This run uses the IHP SG13G2 PDK with a modified .lib file. The gates' delay, capacitance and power values were changed, so the results differ from those of the original IHP SG13G2. The other PDK files (.lef, .gds, wire RC) are unchanged.

$ cat config.mk
export PLATFORM = ihp-sg13g2
export DESIGN_NAME = ifu_fetch_buffer
export DESIGN_NICKNAME = d
export VERILOG_FILES = /design/src/rtl/ifu_fetch_buffer.sv
export SDC_FILE = /design/constraint.sdc
export NUM_CORES = 1
export LEC_CHECK = 0
export BUFFER_PORTS_ARGS = -buffer_cell sg13g2_buf_1
export CORE_MARGIN = 20
export CORE_UTILIZATION = 35
export CTS_BUF_LIST = sg13g2_buf_4
export DETAILED_ROUTE_END_ITERATION = 8
export HOLD_SLACK_MARGIN = 0.02
export LIB_FILES = /design/modified/sg13g2_stdcell_typ_1p20V_25C.lib
export PLACE_DENSITY = 0.56
export SLEW_MARGIN = 20
export SYNTH_ARGS = -nofsm -noshare
export SYNTH_HDL_FRONTEND = slang
export SYNTH_SLANG_ARGS = --single-unit
$ cat constraint.sdc
create_clock -name clk_i -period 2.4 [get_ports clk_i]
set_clock_uncertainty 0.2 [all_clocks]
set_input_delay 0.12 -clock clk_i [delete_from_list [all_inputs] [get_ports clk_i]]
set_output_delay 0.12 -clock clk_i [all_outputs]
set_load 0.1 [all_outputs]
$ cat src/rtl/ifu_fetch_buffer.sv
// Instruction fetch stage: owns the PC, reads a combinational instruction memory and queues {pc, word} for decode.
// Latency: a word fetched at edge N appears on inst_o/pc_o at N+1; sustained rate of one word per cycle.
// Backpressure: fetch stalls while the queue is full and decode holds ready_i low; the head entry holds stable until taken.
module ifu_fetch_buffer #(
    parameter int                ADDR_W   = 64,
    parameter int                DATA_W   = 32,
    parameter int                DEPTH    = 2,
    parameter logic [ADDR_W-1:0] RESET_PC = '0
) (
    input  logic              clk_i,
    input  logic              rst_i,

    // instruction memory read port (combinational return)
    output logic [ADDR_W-1:0] mem_addr_o,
    input  logic [DATA_W-1:0] mem_data_i,

    // decode side
    output logic [DATA_W-1:0] inst_o,
    output logic [ADDR_W-1:0] pc_o,
    output logic              valid_o,
    input  logic              ready_i,

    // control flow and halt
    input  logic              redirect_i,
    input  logic [ADDR_W-1:0] redirect_pc_i,
    input  logic              finish_i,
    output logic              halted_o,
    output logic              misalign_o,
    output logic [31:0]       fetch_cnt_o
);

    // Pointers rely on natural binary wrap, so DEPTH must be a power of two.
    localparam int               PTR_W   = (DEPTH > 1) ? $clog2(DEPTH) : 1;
    localparam int               CNT_W   = $clog2(DEPTH + 1);
    localparam logic [CNT_W-1:0] DEPTH_C = CNT_W'(DEPTH);

    // ------------------------------------------------------------------
    // State
    // ------------------------------------------------------------------
    logic [ADDR_W-1:0] pc_q,        pc_d;
    logic [PTR_W-1:0]  wr_ptr_q,    wr_ptr_d;
    logic [PTR_W-1:0]  rd_ptr_q,    rd_ptr_d;
    logic [CNT_W-1:0]  count_q,     count_d;
    logic              halted_q,    halted_d;
    logic              misalign_q,  misalign_d;
    logic [31:0]       fetch_cnt_q, fetch_cnt_d;

    // Entry storage: PC and instruction word kept side by side per slot.
    logic [ADDR_W-1:0] pc_buf_q   [DEPTH];
    logic [DATA_W-1:0] inst_buf_q [DEPTH];

    // ------------------------------------------------------------------
    // Handshake terms
    // ------------------------------------------------------------------
    logic empty;
    logic full;
    logic pop;
    logic push;

    assign empty = (count_q == '0);
    assign full  = (count_q == DEPTH_C);

    // A redirect flushes the queue, so the head is not consumed in that cycle.
    assign pop  = ~empty & ready_i & ~redirect_i;

    // A pop in the same cycle frees a slot, which keeps a full queue streaming.
    assign push = ~halted_q & ~finish_i & ~redirect_i & (~full | pop);

    // ------------------------------------------------------------------
    // Outputs
    // ------------------------------------------------------------------
    assign mem_addr_o  = pc_q;
    assign valid_o     = ~empty;
    assign inst_o      = inst_buf_q[rd_ptr_q];
    assign pc_o        = pc_buf_q[rd_ptr_q];
    assign halted_o    = halted_q;
    assign misalign_o  = misalign_q;
    assign fetch_cnt_o = fetch_cnt_q;

    // Next-state: redirect overrides everything except the sticky halt/misalign flags.
    always_comb begin
        pc_d        = pc_q;
        wr_ptr_d    = wr_ptr_q;
        rd_ptr_d    = rd_ptr_q;
        count_d     = count_q;
        halted_d    = halted_q | finish_i;
        misalign_d  = misalign_q;
        fetch_cnt_d = fetch_cnt_q;

        if (redirect_i) begin
            // Low address bits are dropped; a nonzero value is recorded as misaligned.
            pc_d     = {redirect_pc_i[ADDR_W-1:2], 2'b00};
            wr_ptr_d = '0;
            rd_ptr_d = '0;
            count_d  = '0;
            if (redirect_pc_i[1:0] != 2'b00) begin
                misalign_d = 1'b1;
            end
        end else begin
            if (push) begin
                pc_d        = pc_q + ADDR_W'(4);
                wr_ptr_d    = wr_ptr_q + PTR_W'(1);
                fetch_cnt_d = fetch_cnt_q + 32'd1;
            end
            if (pop) begin
                rd_ptr_d = rd_ptr_q + PTR_W'(1);
            end
            case ({push, pop})
                2'b10:   count_d = count_q + CNT_W'(1);
                2'b01:   count_d = count_q - CNT_W'(1);
                default: count_d = count_q;
            endcase
        end
    end

    // Control registers with synchronous reset.
    always_ff @(posedge clk_i) begin
        if (rst_i) begin
            pc_q        <= RESET_PC;
            wr_ptr_q    <= '0;
            rd_ptr_q    <= '0;
            count_q     <= '0;
            halted_q    <= 1'b0;
            misalign_q  <= 1'b0;
            fetch_cnt_q <= '0;
        end else begin
            pc_q        <= pc_d;
            wr_ptr_q    <= wr_ptr_d;
            rd_ptr_q    <= rd_ptr_d;
            count_q     <= count_d;
            halted_q    <= halted_d;
            misalign_q  <= misalign_d;
            fetch_cnt_q <= fetch_cnt_d;
        end
    end

    // Entry storage needs no reset; count gates every read of it.
    always_ff @(posedge clk_i) begin
        if (!rst_i && push) begin
            pc_buf_q[wr_ptr_q]   <= pc_q;
            inst_buf_q[wr_ptr_q] <= mem_data_i;
        end
    end

endmodule

$ cat ihp-sg13g2_excerpts/config.mk
# From ihp-sg13g2/config.mk (excerpt)
# The design's config.mk overrides what is set with ?=.
export DONT_USE_CELLS += \
sg13g2_lgcp_1 \
sg13g2_sighold \
sg13g2_slgcp_1 \
sg13g2_dfrbp_2
export CORE_MARGIN ?= 17.5
export PLACE_DENSITY ?= 0.65
export MIN_ROUTING_LAYER    ?= Metal2
export MAX_ROUTING_LAYER    ?= Metal5
$ cat ihp-sg13g2_excerpts/tech.lef
# From ihp-sg13g2/lef/sg13g2_tech.lef (excerpt)
LAYER Metal2
  TYPE ROUTING ;
  DIRECTION VERTICAL ;
  PITCH 0.48 ;
  WIDTH 0.20 ;
END Metal2
LAYER Metal3
  TYPE ROUTING ;
  DIRECTION HORIZONTAL ;
  PITCH 0.42 ;
  WIDTH 0.20 ;
END Metal3
LAYER Metal4
  TYPE ROUTING ;
  DIRECTION VERTICAL ;
  PITCH 0.48 ;
  WIDTH 0.20 ;
END Metal4
LAYER Metal5
  TYPE ROUTING ;
  DIRECTION HORIZONTAL ;
  PITCH 0.42 ;
  WIDTH 0.20 ;
END Metal5
# From ihp-sg13g2/lef/sg13g2_stdcell.lef (excerpt)
SITE CoreSite
  CLASS CORE ;
  SIZE 0.48 BY 3.78 ;
END CoreSite
$ cat ihp-sg13g2_excerpts/setRC.tcl
# From ihp-sg13g2/setRC.tcl (excerpt)
# kohm/um and pF/um, for estimates until the routed wires are extracted.
set_layer_rc -layer Metal2 -resistance 2.53519E-03 -capacitance 1.69121E-04
set_layer_rc -layer Metal3 -resistance 1.54329E-03 -capacitance 1.82832E-04
set_layer_rc -layer Metal4 -resistance 6.31424E-04 -capacitance 1.66454E-04
set_layer_rc -layer Metal5 -resistance 6.84051E-04 -capacitance 8.57431E-05
set_wire_rc -signal -resistance 2.07259E-03 -capacitance 1.73072E-04
set_wire_rc -clock -resistance 2.48603E-03 -capacitance 1.44812E-04
$ cat ihp-sg13g2_excerpts/modified/cells.lib
/* modified .lib: these are not the original PDK's values */
/* Excerpt of the modified library that the flow read. Cells: for some kinds of gate, the type with
   the most instances after synthesis of the first run. It also covers part of the worst setup path
   after layout of the first run. Delay tables are given for some arcs of that path, cut to the rows
   and columns near its slews and loads. Where several tables fit an arc's edges, the slowest sets
   its delay; tables that set no delay on this path are left out. Further tables are examples, with
   their first few index points only. Everything else is left out. */
/* /design/modified/sg13g2_stdcell_typ_1p20V_25C.lib (modified) */
library (sg13g2_stdcell_typ_1p20V_25C) {
  delay_model : table_lookup;
  capacitive_load_unit (1,pf);
  leakage_power_unit : "1pW";
  time_unit : "1ns";
  voltage_unit : "1V";
  input_threshold_pct_fall : 50;
  input_threshold_pct_rise : 50;
  nom_voltage : 1.2;
  output_threshold_pct_fall : 50;
  output_threshold_pct_rise : 50;
  slew_lower_threshold_pct_fall : 20;
  slew_lower_threshold_pct_rise : 20;
  slew_upper_threshold_pct_fall : 80;
  slew_upper_threshold_pct_rise : 80;
  power_lut_template (POWER_7x7ds1) {
    variable_1 : input_transition_time;
    variable_2 : total_output_net_capacitance;
  }
  lu_table_template (TIMING_DELAY_7x7ds1) {
    variable_1 : input_net_transition;
    variable_2 : total_output_net_capacitance;
  }
  power_lut_template (passive_POWER_7x1ds1) {
    variable_1 : input_transition_time;
  }
  cell (sg13g2_a21oi_1) {
    area : 9.072;
    cell_leakage_power : 74.41;
    pin (Y) {
      direction : "output";
      function : "!((A1*A2)+B1)";
      max_capacitance : 0.3;
      timing () {
        related_pin : "A2";
        timing_sense : negative_unate;
        timing_type : combinational;
        cell_fall (TIMING_DELAY_7x7ds1) {
          index_1 ("0.0966, 0.174");
          index_2 ("0.001, 0.0234");
          values ( \
            "0.097909, 0.237037", \
            "0.123465, 0.280696" \
          );
        }
      }
    }
    pin (A1) {
      direction : "input";
      capacitance : 0.00247141;
    }
    pin (A2) {
      direction : "input";
      capacitance : 0.00250058;
    }
    pin (B1) {
      direction : "input";
      capacitance : 0.0023602;
    }
  }
  cell (sg13g2_and2_1) {
    area : 9.072;
    cell_leakage_power : 89.4465;
    pin (X) {
      direction : "output";
      function : "(A*B)";
      max_capacitance : 0.3;
    }
    pin (A) {
      direction : "input";
      capacitance : 0.00172894;
    }
    pin (B) {
      direction : "input";
      capacitance : 0.00172456;
    }
  }
  cell (sg13g2_and4_1) {
    area : 14.5152;
    pin (X) {
      direction : "output";
      function : "(A*B*C*D)";
      max_capacitance : 0.3;
      timing () {
        related_pin : "B";
        timing_sense : positive_unate;
        timing_type : combinational;
        cell_rise (TIMING_DELAY_7x7ds1) {
          index_1 ("0.0186, 0.0966, 0.174");
          index_2 ("0.001, 0.0234");
          values ( \
            "0.16203, 0.267712", \
            "0.199448, 0.305492", \
            "0.229311, 0.33721" \
          );
        }
      }
    }
    pin (A) {
      direction : "input";
      capacitance : 0.00161144;
    }
    pin (B) {
      direction : "input";
      capacitance : 0.00169714;
    }
    pin (C) {
      direction : "input";
      capacitance : 0.00169401;
    }
    pin (D) {
      direction : "input";
      capacitance : 0.00169942;
    }
  }
  cell (sg13g2_buf_1) {
    area : 7.2576;
    cell_leakage_power : 73.9124;
    pin (X) {
      direction : "output";
      function : "A";
      max_capacitance : 0.3;
      timing () {
        related_pin : "A";
        timing_sense : positive_unate;
        timing_type : combinational;
        cell_fall (TIMING_DELAY_7x7ds1) {
          index_1 ("0.0186, 0.0966, 0.174");
          index_2 ("0.039, 0.0648, 0.108");
          values ( \
            "0.118502, 0.166139, 0.245801", \
            "0.146981, 0.194656, 0.274327", \
            "0.164773, 0.212575, 0.292215" \
          );
        }
      }
      internal_power () {
        related_pin : "A";
        rise_power (POWER_7x7ds1) {
          index_1 ("0.0186, 0.0966");
          index_2 ("0.001, 0.0234, 0.039");
          values ( \
            "0.00811448, 0.00869668, 0.00868172", \
            "0.00772913, 0.00820634, 0.00831539" \
          );
        }
      }
    }
    pin (A) {
      direction : "input";
      capacitance : 0.00153911;
    }
  }
  cell (sg13g2_dfrbpq_1) {
    area : 48.9888;
    cell_leakage_power : 199.101;
    pin (Q) {
      direction : "output";
      function : "IQ";
      max_capacitance : 0.3;
      timing () {
        related_pin : "CLK";
        timing_sense : non_unate;
        timing_type : rising_edge;
        cell_rise (TIMING_DELAY_7x7ds1) {
          index_1 ("0.0186, 0.0966");
          index_2 ("0.0234, 0.039");
          values ( \
            "0.183891, 0.219844", \
            "0.215553, 0.251601" \
          );
        }
      }
    }
    pin (CLK) {
      direction : "input";
      capacitance : 0.00182799;
      internal_power () {
        rise_power (passive_POWER_7x1ds1) {
          index_1 ("0.0186, 0.0966, 0.174");
          values ( \
            "0.0220936, 0.021321, 0.0213738" \
          );
        }
      }
    }
    pin (D) {
      direction : "input";
      capacitance : 0.000936949;
    }
    pin (RESET_B) {
      direction : "input";
      capacitance : 0.0033572;
    }
    ff (IQ,IQN) {
      clear : "RESET_B'";
      clocked_on : "CLK";
      next_state : "D";
    }
  }
  cell (sg13g2_inv_1) {
    area : 5.4432;
    cell_leakage_power : 50.4026;
    pin (Y) {
      direction : "output";
      function : "!(A)";
      max_capacitance : 0.3;
      timing () {
        related_pin : "A";
        timing_sense : negative_unate;
        timing_type : combinational;
        cell_rise (TIMING_DELAY_7x7ds1) {
          index_1 ("0.0186, 0.0966, 0.174");
          index_2 ("0.001, 0.0234, 0.039");
          values ( \
            "0.0302301, 0.124798, 0.188361", \
            "0.0585551, 0.187247, 0.253343", \
            "0.0727052, 0.236714, 0.310518" \
          );
        }
      }
    }
    pin (A) {
      direction : "input";
      capacitance : 0.00229396;
    }
  }
  cell (sg13g2_mux2_1) {
    area : 18.144;
    cell_leakage_power : 157.657;
    pin (X) {
      direction : "output";
      function : "(!S*A0)+(S*A1)";
      max_capacitance : 0.3;
      timing () {
        related_pin : "A0";
        timing_sense : positive_unate;
        timing_type : combinational;
        cell_rise (TIMING_DELAY_7x7ds1) {
          index_1 ("0.0186, 0.0966");
          index_2 ("0.001, 0.0234, 0.039");
          values ( \
            "0.120532, 0.228273, 0.295996", \
            "0.174713, 0.282962, 0.350832" \
          );
        }
      }
      internal_power () {
        related_pin : "S";
        rise_power (POWER_7x7ds1) {
          index_1 ("0.0186, 0.0966");
          index_2 ("0.001, 0.0234");
          values ( \
            "0.0174274, 0.0181582", \
            "0.017252, 0.0179457" \
          );
        }
      }
    }
    pin (A0) {
      direction : "input";
      capacitance : 0.00186297;
    }
    pin (A1) {
      direction : "input";
      capacitance : 0.00193269;
    }
    pin (S) {
      direction : "input";
      capacitance : 0.00338371;
    }
  }
  cell (sg13g2_nand2_1) {
    area : 7.2576;
    cell_leakage_power : 59.3093;
    pin (Y) {
      direction : "output";
      function : "!(A*B)";
      max_capacitance : 0.3;
    }
    pin (A) {
      direction : "input";
      capacitance : 0.00268391;
    }
    pin (B) {
      direction : "input";
      capacitance : 0.00276965;
    }
  }
  cell (sg13g2_nand4_1) {
    area : 10.8864;
    pin (Y) {
      direction : "output";
      function : "!(A*B*C*D)";
      max_capacitance : 0.3;
      timing () {
        related_pin : "B";
        timing_sense : negative_unate;
        timing_type : combinational;
        cell_fall (TIMING_DELAY_7x7ds1) {
          index_1 ("0.0966, 0.174, 0.3294");
          index_2 ("0.001, 0.0234, 0.039");
          values ( \
            "0.121381, 0.351531, 0.505199", \
            "0.14442, 0.389494, 0.544291", \
            "0.17771, 0.458535, 0.619794" \
          );
        }
      }
    }
    pin (A) {
      direction : "input";
      capacitance : 0.00267006;
    }
    pin (B) {
      direction : "input";
      capacitance : 0.00279962;
    }
    pin (C) {
      direction : "input";
      capacitance : 0.00281704;
    }
    pin (D) {
      direction : "input";
      capacitance : 0.00278939;
    }
  }
  cell (sg13g2_nor2_1) {
    area : 7.2576;
    cell_leakage_power : 53.071;
    pin (Y) {
      direction : "output";
      function : "!(A+B)";
      max_capacitance : 0.3;
    }
    pin (A) {
      direction : "input";
      capacitance : 0.00249336;
    }
    pin (B) {
      direction : "input";
      capacitance : 0.00239363;
    }
  }
  cell (sg13g2_nor4_2) {
    area : 21.7728;
    pin (Y) {
      direction : "output";
      function : "!(A+B+C+D)";
      max_capacitance : 0.6;
      timing () {
        related_pin : "C";
        timing_sense : negative_unate;
        timing_type : combinational;
        cell_rise (TIMING_DELAY_7x7ds1) {
          index_1 ("0.0186, 0.0966, 0.174");
          index_2 ("0.001, 0.0468, 0.078");
          values ( \
            "0.141809, 0.568084, 0.853969", \
            "0.178506, 0.608575, 0.895325", \
            "0.203174, 0.646221, 0.933342" \
          );
        }
      }
    }
    pin (A) {
      direction : "input";
      capacitance : 0.00472228;
    }
    pin (B) {
      direction : "input";
      capacitance : 0.00468807;
    }
    pin (C) {
      direction : "input";
      capacitance : 0.00465109;
    }
    pin (D) {
      direction : "input";
      capacitance : 0.00453786;
    }
  }
  cell (sg13g2_o21ai_1) {
    area : 9.072;
    cell_leakage_power : 81.0496;
    pin (Y) {
      direction : "output";
      function : "!((A1+A2)*B1)";
      max_capacitance : 0.3;
      timing () {
        related_pin : "A1";
        timing_sense : negative_unate;
        timing_type : combinational;
        cell_rise (TIMING_DELAY_7x7ds1) {
          index_1 ("0.0186, 0.0966");
          index_2 ("0.001, 0.0234, 0.039");
          values ( \
            "0.0561469, 0.187847, 0.278027", \
            "0.0800926, 0.215067, 0.305484" \
          );
        }
      }
    }
    pin (A1) {
      direction : "input";
      capacitance : 0.00296696;
    }
    pin (A2) {
      direction : "input";
      capacitance : 0.00293973;
    }
    pin (B1) {
      direction : "input";
      capacitance : 0.00282447;
    }
  }
  cell (sg13g2_or2_1) {
    area : 9.072;
    cell_leakage_power : 76.9797;
    pin (X) {
      direction : "output";
      function : "(A+B)";
      max_capacitance : 0.3;
      timing () {
        related_pin : "A";
        timing_sense : positive_unate;
        timing_type : combinational;
        cell_rise (TIMING_DELAY_7x7ds1) {
          index_1 ("0.0186, 0.0966");
          index_2 ("0.001, 0.0234");
          values ( \
            "0.059185, 0.128458", \
            "0.0982069, 0.168029" \
          );
        }
      }
    }
    pin (A) {
      direction : "input";
      capacitance : 0.00224656;
    }
    pin (B) {
      direction : "input";
      capacitance : 0.00209038;
    }
  }
  cell (sg13g2_tiehi) {
    area : 7.2576;
    cell_leakage_power : 46.4529;
    pin (L_HI) {
      direction : "output";
      function : "1";
    }
  }
  cell (sg13g2_xnor2_1) {
    area : 14.5152;
    cell_leakage_power : 111.017;
    pin (Y) {
      direction : "output";
      function : "!(A^B)";
      max_capacitance : 0.3;
      timing () {
        related_pin : "B";
        timing_sense : positive_unate;
        timing_type : combinational;
        when : "A";
        cell_rise (TIMING_DELAY_7x7ds1) {
          index_1 ("0.174, 0.3294");
          index_2 ("0.001, 0.0234, 0.039");
          values ( \
            "0.165483, 0.259629, 0.318671", \
            "0.206493, 0.304035, 0.362792" \
          );
        }
      }
    }
    pin (A) {
      direction : "input";
      capacitance : 0.00382282;
    }
    pin (B) {
      direction : "input";
      capacitance : 0.00346005;
    }
  }
}
The following results are with the modified .lib, not the original.
-- Word-level counts from Yosys, hierarchy flattened
Memories as Yosys holds them, arrays and structs flattened. A register that Yosys moved wholly into a read port is not among the register bits.
Cells that the tools add are included.
W data, S select, Z words.
- bits in registers: 102
- RAM bits: 192
- input bits: 101
- output and inout port bits: 195
- word-level logic and storage cells: 49
- memories: 2
- $add $sub $neg: 6
- equal/unequal tests: 3
- mux-type cells: 9
- bitwise gates (word level): 12
- reduce and logical (&&, ||, !) cells: 9
- memories (memory ; depth ; width ; rd ports ; clocked after memory_dff ; write ports ; RTL line ; text):
    pc_buf_q ; 2 ; 64 ; 1 ; 1 ; 1 ; 49 ; logic [ADDR_W-1:0] pc_buf_q [DEPTH];
    inst_buf_q ; 2 ; 32 ; 1 ; 1 ; 1 ; 50 ; logic [DATA_W-1:0] inst_buf_q [DEPTH];
- operators by type and width (cell ; number):
    $mux W64 ; 2
    $add A64 B3 Y64 const B ; 1
    $add A32 B1 Y32 const B ; 1
    $mux W1 ; 6
    $reduce_bool A2 Y1 ; 3
    $and A1 B1 Y1 ; 5
    $not A1 Y1 ; 5
    $eq A2 B2 Y1 const B ; 2
    $pmux W2 S2 ; 1
    $reduce_and A2 Y1 ; 2
    $add A1 B1 Y1 const B ; 2
    $add A2 B1 Y2 const B ; 1
    $eq A2 B1 Y1 const B ; 1
    $logic_not A2 Y1 ; 1
    $or A1 B1 Y1 ; 2
    $reduce_or A2 Y1 ; 1
    $sub A2 B1 Y2 const B ; 1
    $logic_and A1 B1 Y1 ; 1
    $logic_not A1 Y1 ; 1

-- Depth between registers and ports, before layout
Gate-level depths: netlist of the first run.
- word-level depth: 9
- gate-level depth with buffers: 10
- mapped depth without buffers: 6

-- Least setup slack after synthesis of the first run
OpenSTA, ideal clock, no wires.
- kind: register -> register
- from: register pc_q[12], in the netlist mem_addr_o[12]
- to: register pc_q[62], in the netlist mem_addr_o[62]
- setup time: 0.108 ns
- arrival time: 1.739 ns
- required time: 2.092 ns
- slack: 0.353 ns
- cell stages (with the launch flop): 9
- path buffers: 2
- period minus slack after synthesis: 2.047 ns
- path through: dfrbpq_1 > buf_2 > nand4_1 > nor3_2 > nand4_1 > buf_2 > nor4_2 > xnor2_1 > a21oi_1
- cells in the longest elaborated chain, start to end: 3
- RTL lines (item ; RTL line ; text):
    start: declaration ; 40 ; logic [ADDR_W-1:0] pc_q, pc_d;
    start signal: assignment ; 127 ; pc_q <= pc_d;
    $add A64 B3 Y64 ; 101 ; pc_d = pc_q + ADDR_W'(4);
    $mux W64 ; 100 ; if (push) begin
    $mux W64 ; 90 ; if (redirect_i) begin
No other way between the ends. The select of a mux whose other input is x is not followed.
A chain may end at the register's enable or synchronous reset.

-- Worst setup path in the final report of the first run
- from: register pc_q[21], in the netlist mem_addr_o[21]
- to: register pc_q[45], in the netlist mem_addr_o[45]
Same word-level chain as after synthesis.

-- Use of the excerpt's cells after synthesis of the first run
- cells by type (cell ; number ; area of all instances (µm²)):
    dfrbpq_1 ; 289 ; 14157.8
    mux2_1 ; 274 ; 4971.5
    buf_1 ; 139 ; 1008.8
    o21ai_1 ; 69 ; 626.0
    a21oi_1 ; 56 ; 508.0
    nand2_1 ; 56 ; 406.4
    nor2_1 ; 56 ; 406.4
    xnor2_1 ; 50 ; 725.8
    nand4_1 ; 30 ; 326.6
    and2_1 ; 20 ; 181.4
    inv_1 ; 17 ; 92.5
    and4_1 ; 14 ; 203.2
    or2_1 ; 8 ; 72.6
    nor4_2 ; 5 ; 108.9
    tiehi ; 1 ; 7.3
    types not in the excerpt (14) ; 130 ; 1464.1
    total ; 1214 ; 25267.3

-- Worst setup path after layout of the first run, arc by arc
With extracted wires. A load is pins plus wire; the timer also models wire resistance, so a delay can differ from the table's value at that load.
- kind: register -> register
- clock arrival at the launching flip-flop: 0.3318 ns
- arcs (cell ; timing arc ; transitions ; wire delay to the input (ns) ; slew at the input (ns) ; output load (pF) ; cell delay (ns)):
    dfrbpq_1 ; CLK -> Q ; rise -> rise ; 0.0000 ; 0.0302 ; 0.0365 ; 0.2183
    and3_1 ; A -> X ; rise -> rise ; 0.0006 ; 0.1271 ; 0.0216 ; 0.2558
    and4_1 ; B -> X ; rise -> rise ; 0.0002 ; 0.1320 ; 0.0136 ; 0.2732
    nand4_1 ; B -> Y ; rise -> fall ; 0.0003 ; 0.1002 ; 0.0022 ; 0.1350
    buf_1 ; A -> X ; fall -> fall ; 0.0000 ; 0.0899 ; 0.0421 ; 0.1494
    buf_1 ; A -> X ; fall -> fall ; 0.0016 ; 0.1126 ; 0.0494 ; 0.1684
    nor4_2 ; C -> Y ; fall -> rise ; 0.0025 ; 0.1313 ; 0.0063 ; 0.2399
    xnor2_1 ; B -> Y ; rise -> rise ; 0.0001 ; 0.2220 ; 0.0036 ; 0.1892
    a21oi_1 ; A2 -> Y ; rise -> fall ; 0.0000 ; 0.1248 ; 0.0018 ; 0.1121
- arrival time: 2.0784 ns
- required time: 2.4206 ns
- slack: 0.3422 ns

The following results are with the modified .lib, not the original.
==> results of run 1 <==
-- layer usage --
metal / global-route usage [%] / vias to the layer above / part of all wire [%] / wire, µm
Metal2: 18.5 / 4709 / 53 / 30000
Metal4: 0.0629 / 7 / 1.0 / 585
Metal5: 0 / - / 0.025 / 14
Metal3: 13.1 / 108 / 46 / 26100
Metal1: - / 5648 / - / -
-- critical path: cells and delay by family, from the launching register on --
family / cells / cell delay (ns)
and+or+nand+nor: 4 / 0.91
buffers and inverters: 2 / 0.32
DFF: 1 / 0.22
xor gates and xnor gates: 1 / 0.19
AOI/OAI and AO/OA: 1 / 0.11
-- power by group through the flow --
stage          Clock (mW)  Sequential [mW]  Combinational, mW
2_1_floorplan           0             14.9               2.15
3_3_place_gp            0             14.8               2.79
3_5_place_dp            0             14.8               2.79
4_1_cts              3.28             14.7               2.95
5_1_grt              3.52             14.7               3.06
6_report             3.22             14.7               2.93
-- cell type report --
type                       instances  area share, %
clock buffer                      97           4.32
clock inverter                    30          0.545
inverter                          17          0.284
multi-input combinational        762           30.5
sequential                       289           43.4
tie                              293           6.52
timing repair buffer             510           14.4
-- metrics by stage --
stage	hold WS, ns	utilization (%)	std cells	power (mW)
final	0.0411	45.9	1998	20.8
after global routing	0.0204	45.9	1998	21.3
after CTS	0.0260	45.9	1995	20.9
after detailed placement	0.0363	41.2	1761	17.6
after global placement	0.0351	41.2	1761	17.6
after floorplan	0.0226	-	1505	17.1
-- cells in the final DEF (no fill, tap or decap), types with 50 or more instances in the layout --
cell / count
mux2_1: 274
o21ai_1: 69
buf_4: 97
xnor2_1: 50
nand2_1: 55
buf_1: 397
dfrbpq_1: 289
nor2_1: 55
a21oi_1: 56
dlygate4sd3_1: 108
tiehi: 289
-- sequential cells by signal, summed over array words and instances (netlist names), named ones only --
signal	cells
wr_ptr_q	1
misalign_o	1
pc_buf_q	124
count_q	2
inst_buf_q	64
halted_o	1
fetch_cnt_o	32
rd_ptr_q	1
mem_addr_o	62
-- how the worst max path moves through the flow --
stage | start | endpoint | slack (ns) | cells past startpoint
finish | mem_addr_o[21] | mem_addr_o[45] | 0.34 | 8
global route | mem_addr_o[21] | mem_addr_o[48] | 0.13 | 8
CTS | mem_addr_o[11] | mem_addr_o[63] | 0.09 | 6
detailed placement | mem_addr_o[11] | mem_addr_o[63] | 0.11 | 6
global placement | mem_addr_o[13] | mem_addr_o[63] | 0.14 | 6
floorplan | mem_addr_o[12] | mem_addr_o[62] | 0.35 | 8
-- cells by family after synthesis --
logic type,count (synthesis),synth area share (%)
XOR/XNOR,91,5.23
flip-flops,289,56.0
multiplexers,274,19.7
buffers and inverters,161,4.54
other,2,0.0574
AND/OR/NAND/NOR,269,9.84
AO/OA/AOI/OAI,128,4.62
-- what timing repair did --
item                                    4_1_cts  5_1_grt
hold buffers                                107        1
endpoints found under the setup margin        0       21
endpoints found under the hold margin       134        1
setup buffers                                 0        2
resized for setup                             0        2
==> results.yml, run 1 <==
outcome:
  outcome: "finished with violations"
  violations: "fanout limit"
global_routing:
  grt_overflow_total: 0
  grt_max_degree: 17
  antenna_found_initial: 0
  grt_pass1_vias: 11500
  grt_util_all_layers_pct: 7.79
  grt_pass1_wl_um: 85200
pwr:
  power_density_nw_per_um2: 639
  net-switching-power_mw: 3.01
  intPower_mw: 17.8
  switching_share_pct: 14.4
  p_clk_share_pct: 15.4
  combPwrFrac_pct: 14.0
  power_leakage_nw: 1950
  vdd_drop_max_mv: 12.3
  seq_power_share_pct: 70.5
layout:
  fin_nets: 2057
  final_area_um2: 32600
  areaGrowthSynthToFinish_pct: 29.1
  drive_gt1_share_pct: 5.96
  layout.filler_cells: 4199
  multi_input_area_um2: 9960
  seq_area_um2: 14200
  antenna_cells: 0
critical_path:
  crit_fanout: 8
  r2r_start: "mem_addr_o[21]"
  critPathLaunchType: "register"
  reg2reg_slack_ns: 0.34
  critPathMaxStageDelay_ns: 0.27
  cp.required_ns: 2.42
  cpMostUsedCell: "buf_1"
  worst_r2r_path_depth: 8
  end_kind: "register"
  worst_ep_arrival_time_ns: 2.08
  crit_type: "register to register"
  r2r_end: "mem_addr_o[45]"
  crit_path_top_delay_cell: "and4_1"
  cp_cell_sequence: "and3_1 > and4_1 > nand4_1 > buf_1 > buf_1 > nor4_2 > xnor2_1 > a21oi_1"
timing:
  fmax_mhz: 486
  fin_crit_ns: 2.06
  maxSlewViolCount: 0
  finalSetupViolCount: 0
  drv_fanout: 1
  max_slew_margin_pct: 83.3
  worstMarginPinSlew_ns: 0.419
  fin_ws_ns: 0.342
  finalSetupTns_ns: 0
  fin_crit_sh_pct: 85.7
  rsz0062_at_grt: "no"
  final-hold-violation-count: 0
cts:
  cts_tree: "built"
  htree_levels: 4
  root_buffer: "buf_4"
  cts.clk_slew.worst_paths_ns: 0.03
  clockBufferDepth: 3
  cts_made_buffers: 83
  cts.sinks: 289
  clock_latency_ns: 0.34
logic_synthesis:
  yosysWarnings: 1
  synth_flop_cell: "dfrbpq_1"
  yosysSeqAreaShare_pct: 56.0
  ys_types: 29
  synth.avg_cell_area_um2: 20.8
  ys_ff_latch: 289
  synthTopCellsByCount: "289 x dfrbpq_1, 274 x mux2_1, 139 x buf_1"
  yosysTopAreaCell: "dfrbpq_1"
  synth_top_cells_by_area: "dfrbpq_1 56%, mux2_1 20%, buf_1 4.0%, xnor2_1 2.9%, o21ai_1 2.5%"
  synthMostInstantiatedCell: "dfrbpq_1"
  synthCells: 1214
  synth_area_um2: 25300
  netlist.area_leader.share_pct: 56.0
hold_path:
  min_path_type: "register to register"
  min_from: "pc_buf_q[1][38]"
  min_path_cells: 2
  worstHoldEndpoint: "pc_buf_q[1][38]"
floorplan:
  start_util_pct: 35.6
  die_y_um: 309
  core_um2: 71000
  io_pins: 296
  taps: 0
  rows: 70
  dieArea_um2: 95300
  die_x_um: 309
place:
  dp_hpwl_um: 43700
  place_congestion: 0.547
  place_area_um2: 29200
  pre_cts_slack_ns: 0.107
  place.port_buffers: 291
routing:
  ant_nets: 0
  initialDrtViolationCount: 436
  wire_per_inst_um: 28.4
  drtPass1Iterations: 4
  wl_um: 56700
  vias: 10500
  drc: 0
  viasPerCell: 5.24
flow_run:
  cap_viol_max_count: 0
(Power assumes the default switching activity.)
==> run 2, diff against run 1 <==
--- a/config.mk
+++ b/config.mk
@@ -5,10 +5,9 @@
 export SDC_FILE = /design/constraint.sdc
 export NUM_CORES = 1
 export LEC_CHECK = 0
-export BUFFER_PORTS_ARGS = -buffer_cell sg13g2_buf_1
+export BUFFER_PORTS_ARGS = -buffer_cell sg13g2_buf_2
 export CORE_MARGIN = 20
 export CORE_UTILIZATION = 35
-export CTS_BUF_LIST = sg13g2_buf_4
 export DETAILED_ROUTE_END_ITERATION = 8
 export HOLD_SLACK_MARGIN = 0.02
 export LIB_FILES = /design/modified/sg13g2_stdcell_typ_1p20V_25C.lib
The following results are with the modified .lib, not the original.
==> results.yml, run 2 (synthesized netlist as in run 1, its figures left out) <==
routing:
  initialDrtViolationCount: 373
  viasPerCell: 5.33
  drc: 0
  ant_nets: 0
  vias: 10200
  drtPass1Iterations: 4
  wl_um: 56300
  wire_per_inst_um: 29.5
flow_run:
  cap_viol_max_count: 0
floorplan:
  io_pins: 296
  taps: 0
  die_y_um: 309
  core_um2: 71000
  start_util_pct: 35.6
  rows: 70
  die_x_um: 309
  dieArea_um2: 95300
layout:
  largest_reg_flops: 124
  fin_nets: 2005
  areaGrowthSynthToFinish_pct: 32.4
  final_common_cell: "buf_2"
  final_cells: 1907
  drive_gt1_share_pct: 18.5
  antenna_cells: 0
  top_register: "pc_buf_q"
  final_cell_mix: "296 x buf_2, 289 x dfrbpq_1, 289 x tiehi, 274 x mux2_1, 102 x dlygate4sd3_1"
  final_area_um2: 33500
critical_path:
  cp.required_ns: 2.32
  crit_fanout: 8
  critPathMaxStageDelay_ns: 0.33
  worst_ep_arrival_time_ns: 2.06
  crit_type: "register to register"
  cp_cell_sequence: "nand4_1 > nor3_2 > nand4_1 > buf_1 > buf_1 > nor4_2 > xnor2_1 > a21oi_1"
  end_kind: "register"
  cp.buffers_inverters: 2
  crit_path_top_delay_cell: "nor3_2"
  cp_top_family: "simple AND/OR/NAND/NOR gates"
  critPathLaunchType: "register"
cts:
  cts_tree: "built"
  clockBufferDepth: 3
  cts.clk_slew.worst_paths_ns: 0.02
  cts-resized-gates: 0
  cts_made_buffers: 46
  htree_levels: 3
  clock_latency_ns: 0.23
  root_buffer: "buf_8"
  cts.sinks: 289
pwr:
  power_leakage_nw: 1960
  p_clk_share_pct: 22.1
  intPower_mw: 19.8
  combPwrFrac_pct: 13.4
  net-switching-power_mw: 3.11
  switching_share_pct: 13.6
  vdd_drop_max_mv: 8.46
  power_density_nw_per_um2: 683
  seq_power_share_pct: 64.4
  total_power_mw: 22.9
global_routing:
  antenna_found_initial: 0
  grt_pass1_wl_um: 83400
  grt_max_degree: 9
  grt_overflow_total: 0
  grt_util_all_layers_pct: 7.68
  grt_pass1_vias: 11300
timing:
  rsz0062_at_grt: "no"
  maxSlewViolCount: 0
  final-hold-violation-count: 0
  finalSetupViolCount: 0
  fin_crit_ns: 2.14
  worstMarginPinSlew_ns: 0.436
  finalSetupTns_ns: 0
  max_slew_margin_pct: 82.6
  fmax_mhz: 467
  fin_crit_sh_pct: 89.3
  drv_fanout: 0
place:
  place.port_buffers: 291
  place_congestion: 0.555
  place_area_um2: 29700
  dp_cells: 1754
  dp_hpwl_um: 43500
outcome:
  outcome: "finished clean"
hold_path:
  min_path_type: "register to register"
-- run 2: changes by cell type in the layout (fill, tap and decap cells not counted), moves of 9 or more --
cell    change
buf_1     -299
buf_2     +291
buf_4      -97
buf_16     +41
inv_1      -22
buf_8       +9
-- run 2: cell type report --
class / count / area [µm²]
fillers: 4062 / 37500
flip-flops and latches: 289 / 14200
multi-input cells: 762 / 9950
repair buffers: 495 / 5050
tie cells: 293 / 2130
clock buffers: 51 / 2080
inverters: 17 / 92.5
-- run 2: metal layers --
layer / wire length, µm / share of wire [%] / GRT usage, % / up-vias
Metal5: 0 / 0 / 0 / -
Metal4: 697 / 1.2 / 0.153 / 0
Metal3: 26200 / 47 / 13.1 / 92
Metal2: 29400 / 52 / 17.9 / 4581
Metal1: - / - / - / 5493
-- run 2: timing repair --
action                                 in CTS  in global routing
setup buffers                               0                  0
endpoints found under the hold margin     131                  0
hold buffers                              102                  0
-- run 2: path summary, 6_finish.rpt --
path              startpoint               to  slack [ns]  depth (start not counted)
max           mem_addr_o[11]   mem_addr_o[62]        0.26                          8
min          pc_buf_q[1][38]  pc_buf_q[1][38]        0.04                          2
max reg2reg   mem_addr_o[11]   mem_addr_o[62]        0.26                          8
min reg2reg  pc_buf_q[1][38]  pc_buf_q[1][38]        0.04                          2
-- run 2: stage by stage --
step / setup slack (ns) / hold slack (ns) / utilization [%]
final: 0.256 / 0.0401 / 47.1
after global routing: 0.0567 / 0.0613 / 47.1
after CTS: 0.259 / 0.0423 / 47.1
after detailed placement: 0.271 / 0.0375 / 41.9
after global placement: 0.356 / 0.0329 / 41.9
after floorplan: 0.353 / 0.0226 / -
-- run 2: worst reg2reg max path, stage by stage, from the launching register on --
cell	delay, ns
dfrbpq_1	0.20
nand4_1	0.29
nor3_2	0.33
nand4_1	0.17
buf_1	0.15
buf_1	0.16
nor4_2	0.23
xnor2_1	0.18
a21oi_1	0.12
-- run 2: power by group through the flow --
stage                     Clock (mW)  Combinational, mW  Sequential (mW)
after detailed placement           0               2.94             14.8
final                           5.06               3.07             14.7
after global placement             0               2.94             14.8
after CTS                       5.14               3.09             14.7
after floorplan                    0               2.15             14.9
after global routing            5.31               3.21             14.8
